`src/rtl/sync_async_bridge_m.sv`:
```
// sync_async_bridge_m: clocked valid/ready stream into a DEPTH-entry FIFO,
// emptied one word at a time onto a 4-phase bundled-data req/ack channel.
// Ports:
//   clk, reset         rising-edge clock, synchronous active-low reset
//   in_data/in_valid   upstream write stream; in_ready is the accept qualifier
//   data_out           bundled data, stable from SETUP until ack falls
//   right_req_out      4-phase request; right_ack_in is the async acknowledge
//   count              FIFO occupancy
//   busy               handshake FSM not idle
//   err                sticky handshake-phase timeout flag
module sync_async_bridge_m #(
  parameter int unsigned WIDTH   = 1,
  parameter int unsigned DEPTH   = 4,
  parameter int unsigned TIMEOUT = 0
) (
  input  logic                           clk,
  input  logic                           reset,
  input  logic [WIDTH-1:0]               in_data,
  input  logic                           in_valid,
  output logic                           in_ready,
  output logic [WIDTH-1:0]               data_out,
  output logic                           right_req_out,
  input  logic                           right_ack_in,
  output logic [$clog2(DEPTH+1)-1:0]     count,
  output logic                           busy,
  output logic                           err
);

  localparam int unsigned PW    = (DEPTH > 1) ? $clog2(DEPTH) : 1;
  localparam int unsigned CNTW  = $clog2(DEPTH + 1);
  localparam int unsigned TW    = (TIMEOUT > 0) ? $clog2(TIMEOUT + 1) : 1;
  localparam bit          TO_EN = (TIMEOUT != 0);

  typedef enum logic [1:0] {IDLE, SETUP, REQ_HI, REQ_LO} state_e;

  state_e            state_q, state_d;
  logic [WIDTH-1:0]  mem_q [DEPTH];
  logic [PW-1:0]     wr_ptr_q, wr_ptr_d;
  logic [PW-1:0]     rd_ptr_q, rd_ptr_d;
  logic [CNTW-1:0]   count_q, count_d;
  logic [WIDTH-1:0]  data_out_q, data_out_d;
  logic              req_q, req_d;
  logic              busy_q, busy_d;
  logic              err_q, err_d;
  logic [TW-1:0]     phase_cnt_q, phase_cnt_d;
  logic              ack_s1_q, ack_s_q;
  logic              empty, full, pop, push, phase_tick;

  assign empty = (count_q == '0);
  assign full  = (count_q == CNTW'(DEPTH));

  // A pop frees a slot this cycle, so a full FIFO can still take a word.
  assign in_ready = !full || pop;
  assign push     = in_valid && in_ready;

  // Handshake FSM: next state, pop strobe, data/req/timeout updates.
  always_comb begin
    state_d     = state_q;
    data_out_d  = data_out_q;
    req_d       = req_q;
    err_d       = err_q;
    phase_cnt_d = phase_cnt_q;
    pop         = 1'b0;
    phase_tick  = 1'b0;
    case (state_q)
      IDLE: begin
        if (!empty) begin
          pop        = 1'b1;
          data_out_d = mem_q[rd_ptr_q];
          state_d    = SETUP;
        end
      end
      SETUP: begin
        req_d       = 1'b1;
        phase_cnt_d = '0;
        state_d     = REQ_HI;
      end
      REQ_HI: begin
        if (ack_s_q) begin
          req_d       = 1'b0;
          phase_cnt_d = '0;
          state_d     = REQ_LO;
        end else begin
          phase_tick = 1'b1;
        end
      end
      REQ_LO: begin
        if (!ack_s_q) begin
          if (!empty) begin
            pop        = 1'b1;
            data_out_d = mem_q[rd_ptr_q];
            state_d    = SETUP;
          end else begin
            state_d = IDLE;
          end
        end else begin
          phase_tick = 1'b1;
        end
      end
      default: state_d = IDLE;
    endcase
    // Saturating phase counter; err latches when a phase reaches TIMEOUT cycles.
    if (phase_tick) begin
      if (phase_cnt_q != TW'(TIMEOUT)) begin
        phase_cnt_d = phase_cnt_q + TW'(1);
      end
      if (TO_EN && (phase_cnt_q + TW'(1) == TW'(TIMEOUT))) begin
        err_d = 1'b1;
      end
    end
    busy_d = (state_d != IDLE);
  end

  // FIFO pointer and occupancy update.
  always_comb begin
    wr_ptr_d = wr_ptr_q;
    rd_ptr_d = rd_ptr_q;
    count_d  = count_q;
    if (push) wr_ptr_d = wr_ptr_q + PW'(1);
    if (pop)  rd_ptr_d = rd_ptr_q + PW'(1);
    case ({push, pop})
      2'b10:   count_d = count_q + CNTW'(1);
      2'b01:   count_d = count_q - CNTW'(1);
      default: count_d = count_q;
    endcase
  end

  // Storage array, no reset needed: only read behind a valid count.
  always_ff @(posedge clk) begin
    if (push) mem_q[wr_ptr_q] <= in_data;
  end

  always_ff @(posedge clk) begin
    if (!reset) begin
      state_q     <= IDLE;
      wr_ptr_q    <= '0;
      rd_ptr_q    <= '0;
      count_q     <= '0;
      data_out_q  <= '0;
      req_q       <= 1'b0;
      busy_q      <= 1'b0;
      err_q       <= 1'b0;
      phase_cnt_q <= '0;
      ack_s1_q    <= 1'b0;
      ack_s_q     <= 1'b0;
    end else begin
      state_q     <= state_d;
      wr_ptr_q    <= wr_ptr_d;
      rd_ptr_q    <= rd_ptr_d;
      count_q     <= count_d;
      data_out_q  <= data_out_d;
      req_q       <= req_d;
      busy_q      <= busy_d;
      err_q       <= err_d;
      phase_cnt_q <= phase_cnt_d;
      ack_s1_q    <= right_ack_in;
      ack_s_q     <= ack_s1_q;
    end
  end

  assign data_out      = data_out_q;
  assign right_req_out = req_q;
  assign count         = count_q;
  assign busy          = busy_q;
  assign err           = err_q;

endmodule

```
`config.mk`:
```
export PLATFORM = ihp-sg13g2
export DESIGN_NAME = sync_async_bridge_m
export DESIGN_NICKNAME = d
export VERILOG_FILES = /design/src/rtl/sync_async_bridge_m.sv
export SDC_FILE = /design/constraint.sdc
export NUM_CORES = 1
export LEC_CHECK = 0
export ABC_AREA = 1
export BUFFER_PORTS_ARGS = -buffer_cell sg13g2_buf_2
export CORE_AREA = 25 25 88 91
export CTS_BUF_LIST = sg13g2_buf_4
export CTS_CLUSTER_SIZE = 8
export DETAILED_ROUTE_END_ITERATION = 6
export DIE_AREA = 0 0 113 116
export PLACE_DENSITY_LB_ADDON = 0.1
export SKIP_CTS_REPAIR_TIMING = 1
export SYNTH_ARGS = -nofsm -noshare
export SYNTH_HDL_FRONTEND = slang
export SYNTH_SLANG_ARGS = --single-unit
```
`constraint.sdc`:
```
create_clock -name clk -period 1.3 [get_ports clk]
set_clock_uncertainty 0.2 [all_clocks]
set_input_delay 0.065 -clock clk [delete_from_list [all_inputs] [get_ports clk]]
set_output_delay 0.065 -clock clk [all_outputs]
set_load 0.05 [all_outputs]
```
==> flow_summary.ini, run 1 <==
[worst_hold_path]
hold_depth = 3
hold_path.class = input port to flip-flop

[placed_design]
portBuffers = 11
routabilityCongestion = 0.4752
hpwl_um = 2010

[run_status]
status = complete, but fails checks
violations = negative hold slack

[timing]
fin_crit_ps = 1224
fin_hold_ws_ps = -112.0
drv_slew = 0
tns_ps = 0
rsz0062_at_grt = yes
final_hold_viol_count = 12
max_freq_mhz = 817.1
timing.final.crit_share = 0.9414
drv_fanout = 0
relSlewSlack = 0.9252
setup_viol = 0
tightest_slew_ps = 187.7

[clock_network]
cts.sink_count = 20
path_clk_slew_ps = 40
clk_latency_ps = 190
cts_max_level = 2
cts_tree = built
root_buffer = buf_4
cts_buffers = 5
clock_path_buffers = 2

[final_layout]
diodes = 0
layout-drive-gt1-share = 0.2466
final_core_util = 0.5348
final_nets = 150
fillers = 225
syn2layout_area_growth_pct = 25.88

[synth]
ys_seq_area_frac = 0.5751
synth_area_sq_um = 1704
synth.area.mux_share = 0.03195
synth_compound_area_frac = 0.08305
synth_xor_area_frac = 0.01704
yosysTopAreaCellShare = 0.5751
synthCells = 103
avgSynthCellArea_sq_um = 16.54
synth_comb_area_leader = simple AND/OR/NAND/NOR gates
ys_top_cells_by_area = dfrbpq_1 (58%), nand2_1 (6.8%), nor2_1 (5.1%), a21oi_1 (4.3%), inv_1 (3.2%)
synth_seq_cells = 20
synth-simple-area-share = 0.2311
synth_warnings = 1
post_synth_num_cell_types = 23
yosys.area.top_type = dfrbpq_1

[die]
dieArea_sq_um = 13110
die_w_um = 113
num_tap_cells = 0
core-area_sq_um = 4010
die_height_um = 116
ios = 13
rows = 17
start_util = 0.4249

[power_and_ir_drop]
p_per_area_nw_per_um2 = 1006
ir_drop_mv = 7.690
leakage_nw = 128.7

[worst_setup_path]
worstReg2RegEnd = count[0]$_SDFFE_PN0P_
r2r_slack_ps = 80
crit_type = flip-flop to flip-flop
startpoint = state_q[1]$_SDFF_PN0_
crit_end = count[0]$_SDFFE_PN0P_
timing.rr.start = state_q[1]$_SDFF_PN0_
critPathArrivalTime_ps = 1100
worstPathRequired_ps = 1180
cp-end-kind = flip-flop
rr_worst_depth = 7
cp_max_fo = 4
start_kind = flip-flop

[drt]
ant_nets = 0
wl_per_cell_um = 18.22
drt-vias-per-instance = 4.856
drtIter0Drc = 32
first_pass_iters = 4
vias = 709
wl_um = 2660
remaining_drc_errors = 0

[global_route]
grt_pass1_wl_um = 4219
grt.overflow.total = 0
grt_max_degree = 9
antenna_found_initial = 0
grt_use_total = 0.03053
grt_pass1_vias = 693

[job]
max_cap_viol_count = 0
worst max-delay path: stages, from the launching register on:
cell      delay [ps]
dfrbpq_2         200
xnor2_1          140
nand3_1          220
nor2_2           130
inv_1             50
nand2_2           50
xnor2_1           90
nor2_1            40
synth_stat cells:
library cell / instances
tielo: 1
mux2_1: 3
tiehi: 1
a21o_1: 1
buf_1: 1
a21oi_1: 8
buf_4: 1
inv_2: 2
o21ai_1: 5
nand4_1: 1
nor2_1: 12
nand2_2: 3
a22oi_1: 1
nand2_1: 16
xnor2_1: 2
nand2b_1: 3
inv_1: 10
nor3_1: 3
nor3_2: 1
nor2_2: 2
nand3_1: 4
dfrbpq_1: 20
nor2b_1: 2
routing by layer:
layer   vias up  wire, um  track usage
Metal1      405         -            -
Metal5        -         0            0
Metal3        8       979      0.04703
Metal4        0        36            0
Metal2      296      1644      0.07806
flip-flops by register name, summed over array words and instances, names as in the netlist, named ones only:
| signal | flops |
|---|---|
| ack_s1_q | 1 |
| ack_s_q | 1 |
| busy | 1 |
| count | 3 |
| data_out | 1 |
| mem_q | 4 |
| rd_ptr_q | 2 |
| right_req_out | 1 |
| state_q | 2 |
| wr_ptr_q | 2 |
layout make-up:
| class | count | area, sq um | share of cell area |
|---|---|---|---|
| Sequential cell | 20 | 988.8 | 0.4611 |
| Multi-Input combinational cell | 67 | 636.9 | 0.2970 |
| Timing Repair Buffer | 18 | 205.0 | 0.09560 |
| Tie cell | 21 | 152.4 | 0.07107 |
| Clock buffer | 5 | 72.58 | 0.03384 |
| Inverter | 12 | 72.58 | 0.03384 |
| Clock inverter | 3 | 16.33 | 0.007614 |
layout by cell type, fill, tap and decap left out:
master | netlist | final
nand2b_1 | 3 | 3
buf_2 | 0 | 11
dfrbpq_2 | 0 | 5
dfrbpq_1 | 20 | 15
inv_2 | 2 | 4
buf_1 | 1 | 1
tielo | 1 | 1
buf_4 | 1 | 5
nand3_1 | 4 | 4
nand4_1 | 1 | 1
a21o_1 | 1 | 1
nor3_1 | 3 | 3
tiehi | 1 | 20
nor2_2 | 2 | 2
nor3_2 | 1 | 1
a21oi_1 | 8 | 8
nor2_1 | 12 | 12
nand2_1 | 16 | 11
inv_1 | 10 | 11
o21ai_1 | 5 | 5
a22oi_1 | 1 | 1
xnor2_1 | 2 | 2
mux2_1 | 3 | 3
dlygate4sd3_1 | 0 | 6
nor2b_1 | 2 | 2
nand2_2 | 3 | 8
worst min-delay path by stage:
stage	from	end	slack [ps]
after CTS	right_ack_in	ack_s1_q$_SDFF_PN0_	-180
after floorplan	right_ack_in	ack_s1_q$_SDFF_PN0_	-50
after global routing	reset	count[2]$_SDFFE_PN0P_	-100
after detailed placement	right_ack_in	ack_s1_q$_SDFF_PN0_	20
after global placement	right_ack_in	ack_s1_q$_SDFF_PN0_	10
final	reset	count[2]$_SDFFE_PN0P_	-110
stage by stage:
stage	std cells	total power, mW	instance area [sq um]	hold slack [ps]	setup slack, ps
after floorplan	122	1.689	1860	-51.87	-114.3
after global placement	131	1.828	1938	14.66	89.18
after detailed placement	131	1.845	1938	18.70	66.77
after CTS	139	2.140	2027	-184.4	61.58
after global routing	146	2.290	2145	-103.1	-44.75
final	146	2.158	2145	-112.0	76.12
kinds of logic (layout without fill, tap and decap cells):
| group | after synthesis | in the layout |
|---|---|---|
| flops | 20 | 20 |
| other cells | 2 | 21 |
| mux | 3 | 3 |
| simple gates | 47 | 47 |
| buf+inv | 14 | 38 |
| compound gates | 15 | 15 |
| xor+xnor | 2 | 2 |
where the power goes:
group | switching [mW] | internal, mW
Combinational | 0.420 | 0.247
Clock | 0.141 | 0.148
Sequential | 0.0816 | 1.12
Power figures use the tool's default switching activity.
==> run 2, diff against run 1 <==
--- a/config.mk
+++ b/config.mk
@@ -7,13 +7,13 @@
 export LEC_CHECK = 0
 export ABC_AREA = 1
 export BUFFER_PORTS_ARGS = -buffer_cell sg13g2_buf_2
-export CORE_AREA = 25 25 88 91
+export CORE_AREA = 18 18 81 84
 export CTS_BUF_LIST = sg13g2_buf_4
 export CTS_CLUSTER_SIZE = 8
 export DETAILED_ROUTE_END_ITERATION = 6
-export DIE_AREA = 0 0 113 116
+export DIE_AREA = 0 0 99 102
 export PLACE_DENSITY_LB_ADDON = 0.1
-export SKIP_CTS_REPAIR_TIMING = 1
+export RECOVER_POWER = 100
 export SYNTH_ARGS = -nofsm -noshare
 export SYNTH_HDL_FRONTEND = slang
 export SYNTH_SLANG_ARGS = --single-unit
==> run 2 against run 1 <==
Against the previous run: the flow now finishes without violations; worst hold slack improved by 180 ps; combinational power decreased by 2%; design area decreased by 1.1%; final cell count increased by 0.68%; die area decreased by 23%; core utilization decreased by 0.59 points; via count decreased by 3.4%; routed wire length decreased by 11%; register-to-register slack improved by 30 ps; clock power about the same; critical path type unchanged; critical endpoint is now count[2]$_SDFFE_PN0P_; highest routed layer unchanged.
==> flow_summary.ini, run 2 (synthesis gave the netlist of run 1 again) <==
[drt]
drtIter0Drc = 39
wl_per_cell_um = 16.08
remaining_drc_errors = 0
wl_um = 2364
ant_nets = 0
vias = 685
first_pass_iters = 3
drt-vias-per-instance = 4.660

[timing]
tns_ps = 0
tightest_slew_ps = 219.1
drv_slew = 0
fin_hold_ws_ps = 71.20
rsz0062_at_grt = no
max_freq_mhz = 840.9
drv_fanout = 0
final_hold_viol_count = 0
timing.final.crit_share = 0.9148
setup_viol = 0
relSlewSlack = 0.9126
finalWorstSetupSlack_ps = 110.8
fin_crit_ps = 1189

[placed_design]
portBuffers = 11
place_ws_ps = 56.28
routabilityCongestion = 0.4571
placedCellCount = 131
hpwl_um = 1838

[die]
rows = 17
dieArea_sq_um = 10100
ios = 13
core-area_sq_um = 4010
die_height_um = 102
start_util = 0.4249
die_w_um = 99
num_tap_cells = 0

[global_route]
busiest_layer = Metal2
grt_pass1_wl_um = 4017
metal2_usage = 0.09638
use_metal3 = 0.05537
grt_use_total = 0.03692
grt_pass1_vias = 715
grt_max_degree = 9
antenna_found_initial = 0
grt.overflow.total = 0
gr-usage-metal4 = 0

[job]
max_cap_viol_count = 0

[worst_setup_path]
cp_max_fo = 4
critical_path.top_delay_family = simple AND/OR/NAND/NOR gates
critPathArrivalTime_ps = 1060
cp-end-kind = flip-flop
worstReg2RegEnd = count[2]$_SDFFE_PN0P_
crit_chain = xnor2_1 -> nand3_1 -> buf_4 -> nor2_2 -> nand2_2 -> nand3_1 -> nand2_1 -> nor2b_1
crit_type = flip-flop to flip-flop
r2r_slack_ps = 110
cpMaxStageDelayCell = dfrbpq_1
crit_top_cell = nand3_1
rr_worst_depth = 8
start_kind = flip-flop
worstPathRequired_ps = 1170
crit_buf_inv = 1
slowest_delay_ps = 210
timing.rr.start = state_q[1]$_SDFF_PN0_

[final_layout]
final_nets = 151
largest_register_ffs = 4
final_common_cell = tiehi
fillers = 240
layout-drive-gt1-share = 0.1633
fin_cells = 147
syn2layout_area_growth_pct = 24.49
top_register = mem_q
layout_common_cells = tiehi (20), dfrbpq_1 (16), nand2_1 (14)
diodes = 0

[clock_network]
cts_buffers = 5
path_clk_slew_ps = 40
cts_max_level = 2
cts.sink_count = 20
root_buffer = buf_4
cts_tree = built
clk_latency_ps = 190
clock_path_buffers = 2

[power_and_ir_drop]
total_power_mw = 2.134
p_per_area_nw_per_um2 = 1006
leakage_nw = 126.1
ir_drop_mv = 3.850

[worst_hold_path]
hold_path_end = ack_s_q$_SDFF_PN0_
hold_path.class = flip-flop to flip-flop
min_from = ack_s1_q$_SDFF_PN0_
hold_depth = 2

[run_status]
status = finished clean
-- run 2: cell count changes in the layout (fill, tap and decap cells not counted), moves of 2 or more --
cell / before / now
buf_1: 1 / 9
buf_2: 11 / 4
nand2_1: 11 / 14
nand2_2: 8 / 5
inv_1: 11 / 13
inv_2: 4 / 2
-- run 2: worst reg2reg max path, stage delays in order, from the launching register on --
cell and delay [ps]:
dfrbpq_1 210, xnor2_1 150, nand3_1 110, buf_4 100, nor2_2 80, nand2_2 60
nand3_1 50, nand2_1 50, nor2b_1 50
-- run 2: timing repair --
| action | in CTS | in global routing |
|---|---|---|
| hold buffers | 5 | 0 |
| endpoints found under the hold margin | 19 | 0 |
| gates resized for setup | 0 | 2 |
| setup buffers | 0 | 3 |
| endpoints found under the setup margin | 0 | 8 |
-- run 2: cell type report --
cell class	count	area, sq um	share of cell area
flip-flops and latches	20	987.0	0.4654
multi-input cells	67	626.0	0.2951
repair buffers	19	197.8	0.09324
tie cells	21	152.4	0.07186
clock buffers	5	72.58	0.03422
inverters	12	68.95	0.03251
clock inverters	3	16.33	0.007699
-- run 2: how the worst max path moves through the flow --
stage | end | from | slack, ps | cells after the start
after global routing | count[0]$_SDFFE_PN0P_ | count[0]$_SDFFE_PN0P_ | 1 | 8
after floorplan | mem_q[0]$_DFFE_PP_ | count[0]$_SDFFE_PN0P_ | -110 | 7
after global placement | count[0]$_SDFFE_PN0P_ | count[0]$_SDFFE_PN0P_ | 90 | 7
after detailed placement | count[0]$_SDFFE_PN0P_ | state_q[0]$_SDFF_PN0_ | 60 | 7
final | count[2]$_SDFFE_PN0P_ | state_q[1]$_SDFF_PN0_ | 110 | 8
after CTS | count[0]$_SDFFE_PN0P_ | state_q[0]$_SDFF_PN0_ | 50 | 7
-- run 2: metal layers --
metal   routed length [um]  up-vias
Metal5                   0        -
Metal4                   7        0
Metal3                 903        2
Metal2                1453      275
Metal1                   -      408
-- run 2: stage by stage --
stage | instance area [sq um] | util
final | 2121 | 0.5290
after global routing | 2121 | 0.5290
after CTS | 2108 | 0.5258
after detailed placement | 1938 | 0.4833
after global placement | 1938 | 0.4833
after floorplan | 1860 | -
-- run 2: power by group --
| group | switching (mW) | internal (mW) | total, mW |
|---|---|---|---|
| combinational | 0.402 | 0.249 | 0.651 |
| clock | 0.139 | 0.148 | 0.288 |
| sequential | 0.0771 | 1.12 | 1.20 |
==> run 3, diff against run 2 <==
--- a/config.mk
+++ b/config.mk
@@ -5,7 +5,6 @@
 export SDC_FILE = /design/constraint.sdc
 export NUM_CORES = 1
 export LEC_CHECK = 0
-export ABC_AREA = 1
 export BUFFER_PORTS_ARGS = -buffer_cell sg13g2_buf_2
 export CORE_AREA = 18 18 81 84
 export CTS_BUF_LIST = sg13g2_buf_4
==> run 3 against run 2 <==
Against the previous run: sequential share of layout area is 2.7 points lower; global-route usage rose by 0.48 points; sequential power fell by 18%; core utilization grew 2.9 points; largest cell class unchanged; first-iteration DRC count grew 64%; worst hold slack lost 3.6 ps; largest power group unchanged; combinational power down 69%; routed wire length grew 13%; register-to-register slack about the same; critical path depth shrank 4; die area is the same.
==> flow_summary.ini, run 3 <==
[timing]
max_freq_mhz = 825.6
setup_viol = 0
drv_slew = 0
relSlewSlack = 0.9107
drv_fanout = 0
fin_crit_ps = 1211
final_hold_viol_count = 0
rsz0062_at_grt = no
timing.final.crit_share = 0.9317
tightest_slew_ps = 223.9
tns_ps = 0

[global_route]
grt_max_degree = 9
grt_pass1_vias = 811
grt.overflow.total = 0
grt_use_total = 0.04172
grt_pass1_wl_um = 4435
antenna_found_initial = 0

[power_and_ir_drop]
p_per_area_nw_per_um2 = 655.7
seqPwrFrac = 0.667
switchingPower_mw = 0.2831
p_sw_frac = 0.1928
leakage_nw = 119.3
internal_power_mw = 1.185
p_comb_frac = 0.137
pwr-share-clk = 0.196
ir_drop_mv = 7.092

[die]
dieArea_sq_um = 10100
core-area_sq_um = 4010
start_util = 0.4606
rows = 17
die_height_um = 102
num_tap_cells = 0
ios = 13
die_w_um = 99

[worst_setup_path]
cp_max_fo = 7
cp-end-kind = output pin
critPathArrivalTime_ps = 950
start_kind = flip-flop
rr_worst_depth = 5
worstPathRequired_ps = 1030
crit_type = flip-flop to output pin

[synth]
yosys.area.top_type = dfrbpq_1
synth.area.mux_share = 0.06974
synth_ff_type = dfrbpq_1
synth_area_sq_um = 1847
synthCells = 104
yosysTopAreaCellShare = 0.5305
synth-simple-area-share = 0.2436
synth_comb_area_leader = simple AND/OR/NAND/NOR gates
ys_seq_area_frac = 0.5305
synth_warnings = 1
synth_xor_area_frac = 0.01572
synth.most_common_cell = dfrbpq_1
synth_seq_cells = 20
avgSynthCellArea_sq_um = 17.76
post_synth_num_cell_types = 26
ys_top_cells_by_area = dfrbpq_1 (53%), mux2_1 (4.9%), a21oi_1 (4.4%), nand3_1 (3.4%), nand4_1 (2.9%)
synth_compound_area_frac = 0.08055
synthTopCellsByCount = dfrbpq_1 (20), a21oi_1 (9), nand3_1 (7)

[worst_hold_path]
hold_path.class = flip-flop to flip-flop
hold_depth = 1

[drt]
ant_nets = 0
remaining_drc_errors = 0
wl_per_cell_um = 17.96
vias = 800
first_pass_iters = 4
drt-vias-per-instance = 5.369
wl_um = 2676
drtIter0Drc = 64

[clock_network]
root_buffer = buf_4
clk_latency_ps = 190
cts_max_level = 2
clock_path_buffers = 2
cts_buffers = 5
path_clk_slew_ps = 40
cts_tree = built
ctsResizeCount = 0
cts.sink_count = 20

[final_layout]
largest_register_ffs = 4
syn2layout_area_growth_pct = 21.22
layout_common_cells = tiehi (20), dfrbpq_1 (19), buf_1 (13)
diodes = 0
layout-drive-gt1-share = 0.09396
final_common_cell = tiehi
top_register = mem_q
fin_cells = 149
fillers = 229
final_nets = 153

[placed_design]
hpwl_um = 2051
routabilityCongestion = 0.4713
placedCellCount = 135
portBuffers = 11

[run_status]
status = finished clean

[job]
max_cap_viol_count = 0
-- run 3: cell types whose count changed after synthesis, sizes merged, moves of 2 or more --
cell    change
nand2      -13
nor2        -9
inv         -6
and2        +4
nand4       +4
buf         +3
nand3       +3
nand3b      +3
nor2b       +3
or2         +3
and4        +2
mux2        +2
nand2b      -2
-- run 3: final cells by class --
class / instances / area (sq um) / area share
Tie cell: 21 / 152.4 / 0.06807
Timing Repair Buffer: 23 / 221.4 / 0.09887
Multi-Input combinational cell: 71 / 756.6 / 0.3379
Clock inverter: 3 / 16.33 / 0.007293
Sequential cell: 20 / 981.6 / 0.4384
Clock buffer: 5 / 72.58 / 0.03241
Inverter: 6 / 38.10 / 0.01702
-- run 3: worst max-delay path: stages, from the launching register on --
cell	delay, ps
dfrbpq_2	220
nor2b_1	130
and4_2	220
inv_4	50
buf_2	130
-- run 3: kinds of logic (layout without fill, tap and decap cells) --
family / count (synthesis) / after routing
flops: 20 / 20
simple gates: 47 / 47
buf+inv: 11 / 37
other cells: 2 / 21
xor+xnor: 2 / 2
mux: 6 / 6
compound gates: 16 / 16
-- run 3: path summary, 6_finish.rpt --
path / slack, ps / endpoint / from
worst max-delay path: 90 / in_ready / count[2]$_SDFFE_PN0P_
worst min-delay path: 70 / ack_s_q$_SDFF_PN0_ / ack_s1_q$_SDFF_PN0_
worst max register to register: 120 / count[0]$_SDFFE_PN0P_ / state_q[0]$_SDFF_PN0_
worst min register to register: 70 / ack_s_q$_SDFF_PN0_ / ack_s1_q$_SDFF_PN0_
-- run 3: power by group through the flow --
| stage | clock, mW | sequential [mW] | combinational, mW |
|---|---|---|---|
| 3_3_place_gp | 0 | 0.989 | 0.192 |
| 2_1_floorplan | 0 | 1.01 | 0.130 |
| 4_1_cts | 0.302 | 0.980 | 0.206 |
| 6_report | 0.288 | 0.979 | 0.201 |
| 5_1_grt | 0.329 | 0.986 | 0.224 |
| 3_5_place_dp | 0 | 0.990 | 0.195 |
-- run 3: routing by layer --
| metal | up-vias | track usage | wire length [um] |
|---|---|---|---|
| Metal1 | 445 | - | - |
| Metal3 | 4 | 0.06986 | 1256 |
| Metal2 | 351 | 0.09967 | 1405 |
| Metal5 | - | 0 | 0 |
| Metal4 | 0 | 0 | 14 |
-- run 3: repair_timing --
action                                 in CTS  in global routing
setup buffers                               0                  1
hold buffers                                5                  0
endpoints found under the hold margin      15                  0
setup endpoints to repair                   0                  1
-- run 3: through the flow --
stage | power (mW) | instance area (sq um) | hold slack, ps | utilization | worst slack [ps]
detailed placement | 1.185 | 2074 | 25.71 | 0.5172 | 127.3
CTS | 1.488 | 2244 | 71.88 | 0.5597 | 41.57
global route | 1.539 | 2239 | 75.08 | 0.5584 | 7.567
global placement | 1.181 | 2074 | 22.02 | 0.5172 | 109.5
floorplan | 1.137 | 1987 | -43.72 | - | 24.58
finish | 1.468 | 2239 | 67.64 | 0.5584 | 88.73
